$ cat src/rtl/ex_operand_stage.sv
// ex_operand_stage: decode/execute pipeline register in front of the ALU.
// Latency: one cycle. Inputs sampled at edge N appear on the outputs after edge N.
// Backpressure: stall holds every output register; flush (or reset) loads a bubble.
//
// Builds the ARM data-processing operand2 (barrel shifter and shifter carry-out)
// and registers the ALU-facing fields of the captured instruction.
//
// Optional feature macro: REG_SHIFT_EN
//   defined   - register-specified shifts (amount from rs_data[7:0]) are executed.
//   undefined - register-shift encodings are flagged illegal and rs_data is ignored.
//
// Ports:
//   clk, reset          clock (rising edge), synchronous active-high reset
//   in_valid            inst and operands are valid this cycle
//   stall, flush        hold all outputs / replace contents with a bubble
//   inst                instruction word
//   rn_data, rm_data    register-file read data for Rn and Rm
//   rs_data             register-file read data for Rs (shift amount)
//   c_in                current CPSR C flag
//   valid               stage holds a real instruction
//   instruction_codes   inst[27:25]
//   opcode              inst[24:21]
//   cond                inst[31:28], NOP_COND on a bubble
//   s_bit               inst[20], 0 on a bubble
//   a                   Rn operand
//   b                   shifted operand2
//   shift_carry         shifter carry-out
//   rd                  inst[15:12]
//   illegal             unsupported encoding captured

module ex_operand_stage #(
  // Only 32 is supported; the shifter arithmetic below is written for 32 bits.
  parameter int         DATA_W   = 32,
  parameter logic [3:0] NOP_COND = 4'b1111
) (
  input  logic              clk,
  input  logic              reset,
  input  logic              in_valid,
  input  logic              stall,
  input  logic              flush,
  input  logic [31:0]       inst,
  input  logic [DATA_W-1:0] rn_data,
  input  logic [DATA_W-1:0] rm_data,
  input  logic [DATA_W-1:0] rs_data,
  input  logic              c_in,
  output logic              valid,
  output logic [2:0]        instruction_codes,
  output logic [3:0]        opcode,
  output logic [3:0]        cond,
  output logic              s_bit,
  output logic [DATA_W-1:0] a,
  output logic [DATA_W-1:0] b,
  output logic              shift_carry,
  output logic [3:0]        rd,
  output logic              illegal
);

  localparam logic [1:0] SH_LSL = 2'b00;
  localparam logic [1:0] SH_LSR = 2'b01;
  localparam logic [1:0] SH_ASR = 2'b10;
  localparam logic [1:0] SH_ROR = 2'b11;

  // Rn index is resolved by the register file upstream; rs_data is only
  // partly consumed (or not at all without register shifts).
  logic unused_bits;
  assign unused_bits = ^{inst[19:16], rs_data};

  // Rotated 8-bit immediate. Returns {carry, value}.
  function automatic logic [32:0] rot_imm(input logic [11:0] f, input logic cin);
    logic [63:0] d;
    logic [31:0] r;
    d = {24'b0, f[7:0], 24'b0, f[7:0]} >> {f[11:8], 1'b0};
    r = d[31:0];
    // A zero rotation leaves the carry flag untouched.
    rot_imm = {((f[11:8] == 4'd0) ? cin : r[31]), r};
  endfunction

  // Shift by a nonzero amount 1..31. Returns {carry, value}.
  // The extra guard bit on each side catches the last bit shifted out.
  function automatic logic [32:0] shift_1_31(input logic [31:0] rm, input logic [1:0] ty,
                                             input logic [4:0] amt);
    logic [32:0] t;
    logic [63:0] d;
    t = '0;
    d = '0;
    case (ty)
      SH_LSL: begin
        t = {1'b0, rm} << amt;
        shift_1_31 = t;
      end
      SH_LSR: begin
        t = {rm, 1'b0} >> amt;
        shift_1_31 = {t[0], t[32:1]};
      end
      SH_ASR: begin
        t = 33'($signed({rm, 1'b0}) >>> amt);
        shift_1_31 = {t[0], t[32:1]};
      end
      default: begin
        d = {rm, rm} >> amt;
        // Last bit rotated out lands in bit 31.
        shift_1_31 = {d[31], d[31:0]};
      end
    endcase
  endfunction

  // Immediate-amount shift. A zero amount encodes LSL #0, LSR #32, ASR #32, RRX.
  function automatic logic [32:0] shift_by_imm(input logic [31:0] rm, input logic [1:0] ty,
                                               input logic [4:0] amt, input logic cin);
    if (amt != 5'd0) begin
      shift_by_imm = shift_1_31(rm, ty, amt);
    end else begin
      case (ty)
        SH_LSL:  shift_by_imm = {cin, rm};
        SH_LSR:  shift_by_imm = {rm[31], 32'b0};
        SH_ASR:  shift_by_imm = {rm[31], {32{rm[31]}}};
        default: shift_by_imm = {rm[0], cin, rm[31:1]};
      endcase
    end
  endfunction

`ifdef REG_SHIFT_EN
  // Register-amount shift, amount taken from Rs[7:0] (0..255).
  function automatic logic [32:0] shift_by_reg(input logic [31:0] rm, input logic [1:0] ty,
                                               input logic [7:0] amt, input logic cin);
    shift_by_reg = {cin, rm};
    if (amt != 8'd0) begin
      case (ty)
        SH_LSL: begin
          if (amt < 8'd32)       shift_by_reg = shift_1_31(rm, ty, amt[4:0]);
          else if (amt == 8'd32) shift_by_reg = {rm[0], 32'b0};
          else                   shift_by_reg = 33'b0;
        end
        SH_LSR: begin
          if (amt < 8'd32)       shift_by_reg = shift_1_31(rm, ty, amt[4:0]);
          else if (amt == 8'd32) shift_by_reg = {rm[31], 32'b0};
          else                   shift_by_reg = 33'b0;
        end
        SH_ASR: begin
          if (amt < 8'd32) shift_by_reg = shift_1_31(rm, ty, amt[4:0]);
          else             shift_by_reg = {rm[31], {32{rm[31]}}};
        end
        default: begin
          // Rotation by a nonzero multiple of 32 returns rm with carry = bit 31.
          if (amt[4:0] == 5'd0) shift_by_reg = {rm[31], rm};
          else                  shift_by_reg = shift_1_31(rm, ty, amt[4:0]);
        end
      endcase
    end
  endfunction
`endif

  // Operand2 next-state. Fallback (illegal encodings) passes rm and c_in.
  logic [31:0] b_nxt;
  logic        carry_nxt;
  logic        illegal_nxt;

  always_comb begin
    b_nxt       = rm_data;
    carry_nxt   = c_in;
    illegal_nxt = 1'b0;
    if (inst[25]) begin
      {carry_nxt, b_nxt} = rot_imm(inst[11:0], c_in);
    end else if (!inst[4]) begin
      {carry_nxt, b_nxt} = shift_by_imm(rm_data, inst[6:5], inst[11:7], c_in);
    end else if (inst[7]) begin
      // Multiply / extra load-store space is not handled by this stage.
      illegal_nxt = 1'b1;
    end else begin
`ifdef REG_SHIFT_EN
      {carry_nxt, b_nxt} = shift_by_reg(rm_data, inst[6:5], rs_data[7:0], c_in);
`else
      illegal_nxt = 1'b1;
`endif
    end
  end

  // A bubble is loaded on reset, flush (even when stalled) and on an
  // unstalled cycle with no valid input; stall alone holds everything.
  logic load_bubble;
  assign load_bubble = reset || flush || (!stall && !in_valid);

  always_ff @(posedge clk) begin
    if (load_bubble) begin
      valid             <= 1'b0;
      instruction_codes <= 3'b000;
      opcode            <= 4'b0000;
      cond              <= NOP_COND;
      s_bit             <= 1'b0;
      a                 <= '0;
      b                 <= '0;
      shift_carry       <= 1'b0;
      rd                <= 4'b0000;
      illegal           <= 1'b0;
    end else if (!stall) begin
      valid             <= 1'b1;
      instruction_codes <= inst[27:25];
      opcode            <= inst[24:21];
      cond              <= inst[31:28];
      s_bit             <= inst[20];
      a                 <= rn_data;
      b                 <= b_nxt;
      shift_carry       <= carry_nxt;
      rd                <= inst[15:12];
      illegal           <= illegal_nxt;
    end
  end

endmodule

$ cat config.mk
export PLATFORM = asap7
export DESIGN_NAME = ex_operand_stage
export DESIGN_NICKNAME = d
export VERILOG_FILES = /design/src/rtl/ex_operand_stage.sv
export SDC_FILE = /design/constraint.sdc
export NUM_CORES = 1
export LEC_CHECK = 0
export BUFFER_PORTS_ARGS = -buffer_cell BUFx3_ASAP7_75t_R
export CORE_ASPECT_RATIO = 1.75
export CORE_MARGIN = 1.2
export CORE_UTILIZATION = 40
export CORNER = TC
export DETAILED_ROUTE_END_ITERATION = 8
export GPL_ROUTABILITY_DRIVEN = 0
export GPL_TIMING_DRIVEN = 0
export PLACE_DENSITY = 0.65
export SLEW_MARGIN = 20
export SYNTH_ARGS = -nofsm -noshare
export SYNTH_HDL_FRONTEND = slang
export SYNTH_SLANG_ARGS = --single-unit
$ cat constraint.sdc
# times in ps, capacitances in fF
create_clock -name clk -period 780 [get_ports clk]
set_clock_uncertainty 15 [all_clocks]
set_input_delay 0 -clock clk [delete_from_list [all_inputs] [get_ports clk]]
set_output_delay 0 -clock clk [all_outputs]
set_load 2 [all_outputs]
==> flow_results.org, run 1 <==
** Outcome
- Run status :: complete, no violations

** Global route
- Global-route wire length before repair :: 10.6 mm
- Maximum number of pins on one net before global-route repair :: 15
- Global-route congestion overflow total :: 0
- GR M4 Demand/Resource :: 5.27%
- Global-route usage over all layers :: 17.9%
- The number of global-route vias before repair was 16,000.
- Global routing consumed, on the M3 layer, 36.2% of the routing resources.
- Busiest layer in global routing :: M3
- In the global route stage, M2 resource usage came out at 29.2%.

** Worst setup path
- STA classifies the critical path endpoint as a register.
- The critical path goes through BUFx3 -> BUFx3 -> BUFx2 -> BUFx2 -> BUFx2 -> AO21x1 -> AO21x1 -> OA222x2 -> OA211x2 -> OAI21x1 -> BUFx2.
- The critical path is of the input pin to register type.
- The worst setup path is launched from an input pin.
- At the worst endpoint, the arrival time is 379 ps.
- Cell with the most instances on the worst path :: BUFx2_ASAP7_75t_R
- Required time of the worst setup path :: 809 ps
- Of all nets on the critical path, the largest fanout is 10.
- Slowest Stage Delay on Critical Path :: 46 ps
- On the critical path, the stage with the largest delay is an instance of BUFx2_ASAP7_75t_R.

** Placed design
- Worst-case setup slack after placement :: 391 ps
- Post-Place Cell Area :: 179 sq um
- The count of buffers added on input and output ports is 176.
- Detailed placer's ending HPWL :: 6.30 mm

** Yosys
- After technology mapping, the gate count stands at 1,428.
- Number of distinct standard cells referenced by the synthesized netlist :: 42
- Cell Area, Synth :: 158 sq um
- Among all flip-flop cells after synthesis, the most frequent one is DFFHQNx1_ASAP7_75t_R.
- Number of register bits inferred by synthesis :: 83
- Count of yosys warnings during synthesis :: 1
- Post-synth net total :: 1,562
- Mean instance size in the synthesized netlist :: 0.111 sq um
- Async SR Flop Fraction :: 0%
- Sequential cells were found to cover 15.3% of the synthesized design area.

** Power and ir drop
- In this run, the clock network consumes 22.3% of the power.
- Post-route total power :: 493 uW
- In this run switching power makes up 37.9% of total power.
- Switching pwr :: 187 uW
- Per report_power, the combinational group accounts for 50.8% of the total.
- Worst supply voltage drop on vdd :: 1.60 mV
- Cell internal power dissipation :: 305 uW
- Reported leakage power :: 173 nW
- Fraction of power consumed by sequential logic :: 26.9%
- Areal power density over the cells :: 2550 nW/um^2

** Clock network
- Clk buf depth :: 2
- CTS Sinks :: 83
- In this run, post-CTS repair resized a total of 0 instances.
- Count of hold buffers inserted by post-cts repair :: 159
- The cell sitting at the root of the clock tree is a BUFx8_ASAP7_75t_R.
- Latest clock arrival within the worst-skew pair :: 56 ps
- Clock-pin slew reported for the worst setup and hold paths after clock tree synthesis :: 18 ps
- Clock buffer count from CTS :: 9
- H-Tree Level Count :: 3
- CTS tree :: done
- Post-CTS Setup Inserts :: 0

** Routing
- DR WL/cell :: 3.95 um
- Wire length after detailed routing :: 7.79 mm
- For this block, the initial DRC count from the detailed router was 706.
- # DRC :: 0
- Number of vias after detailed routing :: 18,300
- The pre-antenna-repair detailed-routing pass consisted of 5 iterations.
- Number of routed nets with antenna violations :: 0
- Per-cell via count in the routed design :: 9.29

** Floorplanning
- The die covers 500 sq um.
- The floorplan step set the die width to 17.4 um.
- Number of rows created at floorplan :: 96
- The region available for standard cell placement spans 388 sq um.
- Die outline height :: 28.7 um
- Effective utilization at floorplan :: 40.8%
- Number of top-level design ports :: 217

** Cells and area
- Count of nets after finishing :: 1,908
- The repair_antennas step left the layout with diodes totalling 0.
- The area growth from synthesis to layout is 22.3%.
- Share of layout cells above drive strength 1 :: 54.9%
- Final Instance Area :: 193 sq um

** Timing
- The final count of pins violating max slew is 0.
- Setup repair after global routing left no endpoint under its margin.
- In the final timing run, aggregate negative setup slack is 0 ps.
- Based on the critical path, the design can be clocked at up to 2850 MHz.
- The count of final hold-check violations came to 0.
- In the post-route analysis, the smallest setup slack over all paths is 429 ps.
- Rel. slew slack :: 68.0%
- The worst path uses 44.9% of the clock period.
- At the pin with the least slew margin, the transition time is 102 ps.
- Min Clock Period, post-route :: 351 ps
- Count of final setup violators :: 0

** Hold path
- Class of the worst hold path :: input pin to register

** Job
- Max cap viols :: 0
==> layer usage <==
metal  part of all wire [%]  vias to the layer above  wire length, um
M1                        -                     6092                -
M2                       23                     9082             1830
M3                       46                     2349             3570
M4                       14                      757             1090
M5                       16                       19             1270
M6                     0.33                        2               26
M7                    0.077                        -                6
==> per-stage QoR <==
stage | util [%] | hold slack [ps] | cells
6_report | 49.8 | 3.75 | 1971
3_5_place_dp | 46.2 | 19.1 | 1796
4_1_cts | 49.8 | 0.691 | 1971
2_1_floorplan | - | 1.58 | 1428
5_1_grt | 49.8 | 2.86 | 1971
3_3_place_gp | 46.2 | 18.4 | 1796
==> cell families after synthesis <==
| group | Yosys count | synth area share (%) |
|---|---|---|
| AND/OR/NAND/NOR | 382 | 21.7 |
| flip-flops | 83 | 15.3 |
| AO/OA/AOI/OAI | 683 | 52.1 |
| buffers and inverters | 280 | 10.9 |
==> critical path: cells and delay by family <==
| family | cells | cell delay [ps] |
|---|---|---|
| AOI/OAI and AO/OA | 5 | 181 |
| buffers and inverters | 6 | 185 |
==> area by class of cell <==
class | count | area (sq um)
Buffer | 147 | 11.4
Clock buffer | 13 | 2.36
Clock inverter | 3 | 0.321
Fill cell | 2043 | 194
Inverter | 133 | 5.82
Multi-Input combinational cell | 1065 | 117
Sequential cell | 83 | 24.2
Tap cell | 192 | 5.60
Timing Repair Buffer | 335 | 27.0
==> flip-flops by register name, summed over array words and instances, names as in the netlist, 3 cells and up <==
signal             cells
instruction_codes      3
cond                   4
opcode                 4
rd                     4
b                     32
a                     32
==> cell usage after synthesis (2+ instances only) <==
cell type,count,area share (%)
AND2x2_ASAP7_75t_R,62,3.4
AND3x1_ASAP7_75t_R,45,2.5
AND4x1_ASAP7_75t_R,3,0.19
AO211x2_ASAP7_75t_R,6,0.89
AO21x1_ASAP7_75t_R,112,6.2
AO221x1_ASAP7_75t_R,54,5.0
AO222x2_ASAP7_75t_R,14,1.6
AO22x1_ASAP7_75t_R,17,1.4
AO31x2_ASAP7_75t_R,3,0.44
AO32x1_ASAP7_75t_R,44,3.2
AO33x2_ASAP7_75t_R,2,0.18
AOI211x1_ASAP7_75t_R,22,2.4
AOI21x1_ASAP7_75t_R,29,2.1
AOI221x1_ASAP7_75t_R,8,1.0
AOI22x1_ASAP7_75t_R,11,1.0
BUFx2_ASAP7_75t_R,132,6.1
BUFx3_ASAP7_75t_R,8,0.44
BUFx6f_ASAP7_75t_R,5,0.46
DFFHQNx1_ASAP7_75t_R,83,15
INVx1_ASAP7_75t_R,133,3.7
NAND2x1_ASAP7_75t_R,93,5.1
NAND3x1_ASAP7_75t_R,2,0.20
NOR2x1_ASAP7_75t_R,23,1.3
NOR3x1_ASAP7_75t_R,5,0.51
OA211x2_ASAP7_75t_R,179,13
OA21x2_ASAP7_75t_R,125,8.1
OA221x2_ASAP7_75t_R,3,0.44
OA222x2_ASAP7_75t_R,6,0.66
OA22x2_ASAP7_75t_R,5,0.46
OA31x2_ASAP7_75t_R,4,0.55
OA33x2_ASAP7_75t_R,4,0.37
OAI21x1_ASAP7_75t_R,25,1.8
OAI22x1_ASAP7_75t_R,10,0.92
OR2x2_ASAP7_75t_R,64,3.5
OR3x1_ASAP7_75t_R,71,3.9
OR4x1_ASAP7_75t_R,9,0.58
OR5x1_ASAP7_75t_R,2,0.15
==> cells in the final DEF, fill, tap and decap left out, drive strengths merged, types with 3 or more instances in the layout <==
cell / count
OA21: 125
OAI22: 10
OA33: 4
AO211: 6
AOI221: 8
AO31: 3
AO21: 112
AND2: 62
OA221: 3
OA211: 179
AND4: 3
AO32: 44
AO221: 54
OR4: 9
AND3: 45
AOI22: 11
NAND2: 94
OA31: 4
OR3: 72
OA222: 6
OR2: 64
NOR3: 5
OAI21: 25
AOI21: 29
BUF: 495
NOR2: 23
DFFHQN: 83
AO22: 17
OA22: 5
AOI211: 22
INV: 136
AO222: 14
==> power by group through the flow <==
stage               Clock, mW  Combinational [mW]  Sequential (mW)
finish                  0.110               0.250            0.133
global route            0.115               0.252            0.133
CTS                     0.111               0.241            0.133
detailed placement          0               0.228            0.137
global placement            0               0.228            0.137
floorplan                   0               0.167            0.137
==> worst paths after layout <==
| kind | from | endpoint | slack (ps) | depth (start not counted) |
|---|---|---|---|---|
| max reg2reg | b[4]$_SDFFE_PP0N_ | b[4]$_SDFFE_PP0N_ | 572 | 5 |
| min reg2reg | b[25]$_SDFFE_PP0N_ | b[25]$_SDFFE_PP0N_ | 46 | 1 |
| max | inst[9] | b[2]$_SDFFE_PP0N_ | 429 | 11 |
| min | rm_data[7] | b[6]$_SDFFE_PP0N_ | 4 | 4 |
Note: power is estimated with default switching activity, not from simulation.
==> run 2, diff against run 1 <==
--- a/config.mk
+++ b/config.mk
@@ -5,6 +5,7 @@
 export SDC_FILE = /design/constraint.sdc
 export NUM_CORES = 1
 export LEC_CHECK = 0
+export ABC_AREA = 1
 export BUFFER_PORTS_ARGS = -buffer_cell BUFx3_ASAP7_75t_R
 export CORE_ASPECT_RATIO = 1.75
 export CORE_MARGIN = 1.2
@@ -13,7 +14,7 @@
 export DETAILED_ROUTE_END_ITERATION = 8
 export GPL_ROUTABILITY_DRIVEN = 0
 export GPL_TIMING_DRIVEN = 0
-export PLACE_DENSITY = 0.65
+export PLACE_DENSITY = 0.67
 export SLEW_MARGIN = 20
 export SYNTH_ARGS = -nofsm -noshare
 export SYNTH_HDL_FRONTEND = slang
==> constraint.sdc (replaced) <==
# times in ps, capacitances in fF
create_clock -name clk -period 320 [get_ports clk]
set_clock_uncertainty 15 [all_clocks]
set_input_delay 0 -clock clk [delete_from_list [all_inputs] [get_ports clk]]
set_output_delay 0 -clock clk [all_outputs]
set_load 2 [all_outputs]
==> run 2 against run 1 <==
The flow now finishes with violations (negative setup slack). Utilization about the same. Synthesized cell count increased by 16%. Combinational power increased by 140%. Worst setup slack got worse by 430 ps. Cell count increased by 14%. Sequential power increased by 140%. Non-clock buffer count increased by 15. Register-to-register slack got worse by 440 ps. Total power increased to 2.6 times the previous value. First-iteration DRC count decreased by 49%.
==> flow_results.org, run 2 <==
** Floorplanning
- After floorplanning, the core was divided into 101 placement rows.
- Area of the core region :: 429 sq um
- Once the floorplan was initialized, standard cells occupied 40.7% of the core.
- The floorplan step set the die height to 30.0 um.
- The die covers 546 sq um.
- Die boundary width :: 18.2 um
- Number of top-level design ports :: 217

** Worst setup path
- The worst register-to-register path has a setup slack of 137 ps.
- By instance count, the cell type seen most on the critical path is AOI21x1_ASAP7_75t_R.
- Critical Path Slowest Stage Cell :: AND3x1_ASAP7_75t_R
- Top fanout value on the critical path :: 7
- Cells traversed along the worst timing path :: BUFx3 -> INVx1 -> NOR2x1 -> AND3x1 -> NOR2x2 -> INVx1 -> AOI21x1 -> OAI21x1 -> NOR2x1 -> AOI21x1 -> OAI21x1 -> BUFx2 -> AOI21x1 -> BUFx2
- STA classifies the critical path startpoint as an input pin.
- The largest single stage delay on the critical path is 61 ps.
- The worst setup path is captured at a register.
- STA puts the critical path data required time at 348 ps.
- Data arrives at the worst endpoint at 350 ps.
- Worst setup path class :: input pin to register

** Power and ir drop
- Areal power density over the cells :: 5930 nW/um^2
- Post-route total power :: 1.27 mW
- Across the VDD grid, the largest voltage drop is 5.06 mV.
- Summed over all cells, the static leakage comes to 192 nW.

** Timing
- The routed design could run at a clock period as short as 322 ps.
- Final clock period utilization by the worst path :: 101%
- The final count of pins violating max slew was 0.
- Max Fclk :: 3100 MHz
- In this run the tightest slew margin relative to its limit is 67.2%.
- Setup WS post-layout :: -2.26 ps
- Number of failing hold endpoints at the final stage :: 0
- Count of final setup violators :: 1
- Transition at the pin with the smallest max-transition slack :: 105 ps
- RSZ-0062 raised after global routing :: false

** Yosys
- The commonest cells after synthesis are 193 x AO21x1_ASAP7_75t_R, 185 x AOI21x1_ASAP7_75t_R, 181 x OAI21x1_ASAP7_75t_R.
- AO21x1_ASAP7_75t_R is the most common cell in the netlist.
- Async SR Flop Fraction :: 0%
- Leading register cell type out of synthesis :: DFFHQNx1_ASAP7_75t_R
- Yosys top cell by area :: DFFHQNx1_ASAP7_75t_R
- Number of register bits inferred by synthesis :: 83
- Counting every net in the synthesized netlist gives 1,786.
- Count of yosys warnings during synthesis :: 1
- Area contributors post-synth :: DFFHQNx1_ASAP7_75t_R 14%, AOI21x1_ASAP7_75t_R 12%, OAI21x1_ASAP7_75t_R 12%
- Summing every instance area after synthesis gives 174 sq um.
- After synthesis, the netlist uses 36 different library cells.
- Each instance of the synthesized netlist takes up on average 0.106 sq um.
- Synthesis produced 1,652 cells.
- The share of the Yosys chip area taken by registers is 13.9%.
- The synthesized design devotes to its leading area cell type 13.9% of total area.

** Routing
- Number of vias after detailed routing :: 17,700
- Per-cell via count in the routed design :: 7.90
- The first detailed-routing pass took 6 iterations.
- After detailed routing, the average wire length per cell comes to 3.30 um.
- Wire length after detailed routing :: 7.41 mm
- # DRC :: 0
- After the first detailed-routing iteration, the DRC count stood at 358.
- The count of nets left with antenna violations once routing finished came out at 0.

** Job
- Across the run, the number of max-cap violations was 0.

** Clock network
- Once the clock tree was built, the resizer swapped 0 gates to a different size.
- Clk buf depth :: 2
- Clock-pin slew reported for the worst setup and hold paths after clock tree synthesis :: 17 ps
- TritonCTS built the clock tree.
- TritonCTS created 9 clock buffers.
- Latest clock arrival within the worst-skew pair :: 55 ps
- Clock tree synthesis selected as its root buffer the cell BUFx8_ASAP7_75t_R.
- CTS built an H-tree with a depth of 3.
- CTS Sinks :: 83

** Placed design
- Once detailed placement completed, the half-perimeter wirelength came to 6.01 mm.
- Post-Place Cell Area :: 196 sq um
- Buffers added on ports :: 174

** Global route
- Maximum number of pins on one net before global-route repair :: 15
- The number of global-route vias before repair was 16,300.
- Across every metal layer, demand over resource in global routing totals 15.9%.
- Global-route wire length before repair :: 10.2 mm
- Global-route congestion overflow total :: 0

** Cells and area
- The number of antenna diodes in the final layout is 0.
- The largest registers in the layout are a x32, b x32.
- In the final layout, the share of cells above drive strength 1 is 37.2%.
- Count of nets after finishing :: 2,172
- Leaving out fill and tap cells, the most frequent cell in the layout is BUFx2_ASAP7_75t_R.
- Top library cells by usage in the layout, fill and taps aside :: 286 x BUFx2_ASAP7_75t_R, 196 x BUFx3_ASAP7_75t_R, 193 x AO21x1_ASAP7_75t_R
- From synthesis to final layout, the design area changed by 22.5%.
- Once layout is done, the placed cells without fillers occupy 214 sq um.

** Outcome
- Run status :: finished, violations left
- The checks that failed: negative setup slack.

** Hold path
- The tightest min-delay check is of the input pin to register type.
run 2: final cells by class:
type                            instances  area [sq um]
Clock inverter                          1         0.102
Tap cell                              202          5.89
Timing Repair Buffer                  375          29.9
Fill cell                            2268           215
Sequential cell                        83          24.2
Buffer                                122          10.9
Inverter                              177          7.99
Clock buffer                           15          3.41
Multi-Input combinational cell       1270           131
run 2: critical path: cells and delay by family:
family	cells	cell delay, ps
AO/OA/AOI/OAI	5	72
AND/OR/NAND/NOR	4	140
buffers and inverters	5	132
run 2: worst paths after layout:
| kind | startpoint | to | cells past startpoint |
|---|---|---|---|
| min reg2reg | b[16]$_SDFFE_PP0N_ | b[16]$_SDFFE_PP0N_ | 2 |
| max reg2reg | b[2]$_SDFFE_PP0N_ | b[2]$_SDFFE_PP0N_ | 5 |
| max | inst[6] | b[20]$_SDFFE_PP0N_ | 14 |
| min | rn_data[13] | a[13]$_SDFFE_PP0N_ | 5 |
run 2: logic make-up (layout without fill, tap and decap cells):
family | Yosys count | in the layout | share of synthesized area [%]
buffers and inverters | 299 | 690 | 10.8
flip-flops | 83 | 83 | 13.9
AND/OR/NAND/NOR | 548 | 548 | 29.4
AO/OA/AOI/OAI | 722 | 722 | 45.9
run 2: where the power goes:
group / leakage (nW) / switching [mW] / internal (mW)
registers: 18.3 / 0.00492 / 0.318
logic: 168 / 0.372 / 0.237
clock network: 5.18 / 0.114 / 0.223
total: 192 / 0.491 / 0.778
run 2: routing by layer:
layer  up-vias  track usage (%)  routed length, um
M1        6365                -                  -
M2        9187             26.5               1860
M3        1656             34.3               3660
M4         474             4.81                967
M5          36             11.3                840
M6          25            0.138                 24
M7           -            0.684                 53
run 2: what timing repair did:
action / in CTS / in global routing
setup buffers: 0 / 0
hold endpoints to repair: 79 / 0
hold buffers: 201 / 0
run 2: metrics by stage:
step	util, %	TNS [ps]	setup WS [ps]	hold slack (ps)	std cells
2_1_floorplan	-	0	56.8	6.04	1652
3_3_place_gp	45.6	-93.0	-16.4	25.9	2028
3_5_place_dp	45.6	-95.8	-16.8	26.0	2028
4_1_cts	49.9	0	16.6	0.240	2245
5_1_grt	49.9	0	3.85	1.07	2245
6_report	49.9	-2.26	-2.26	2.52	2245
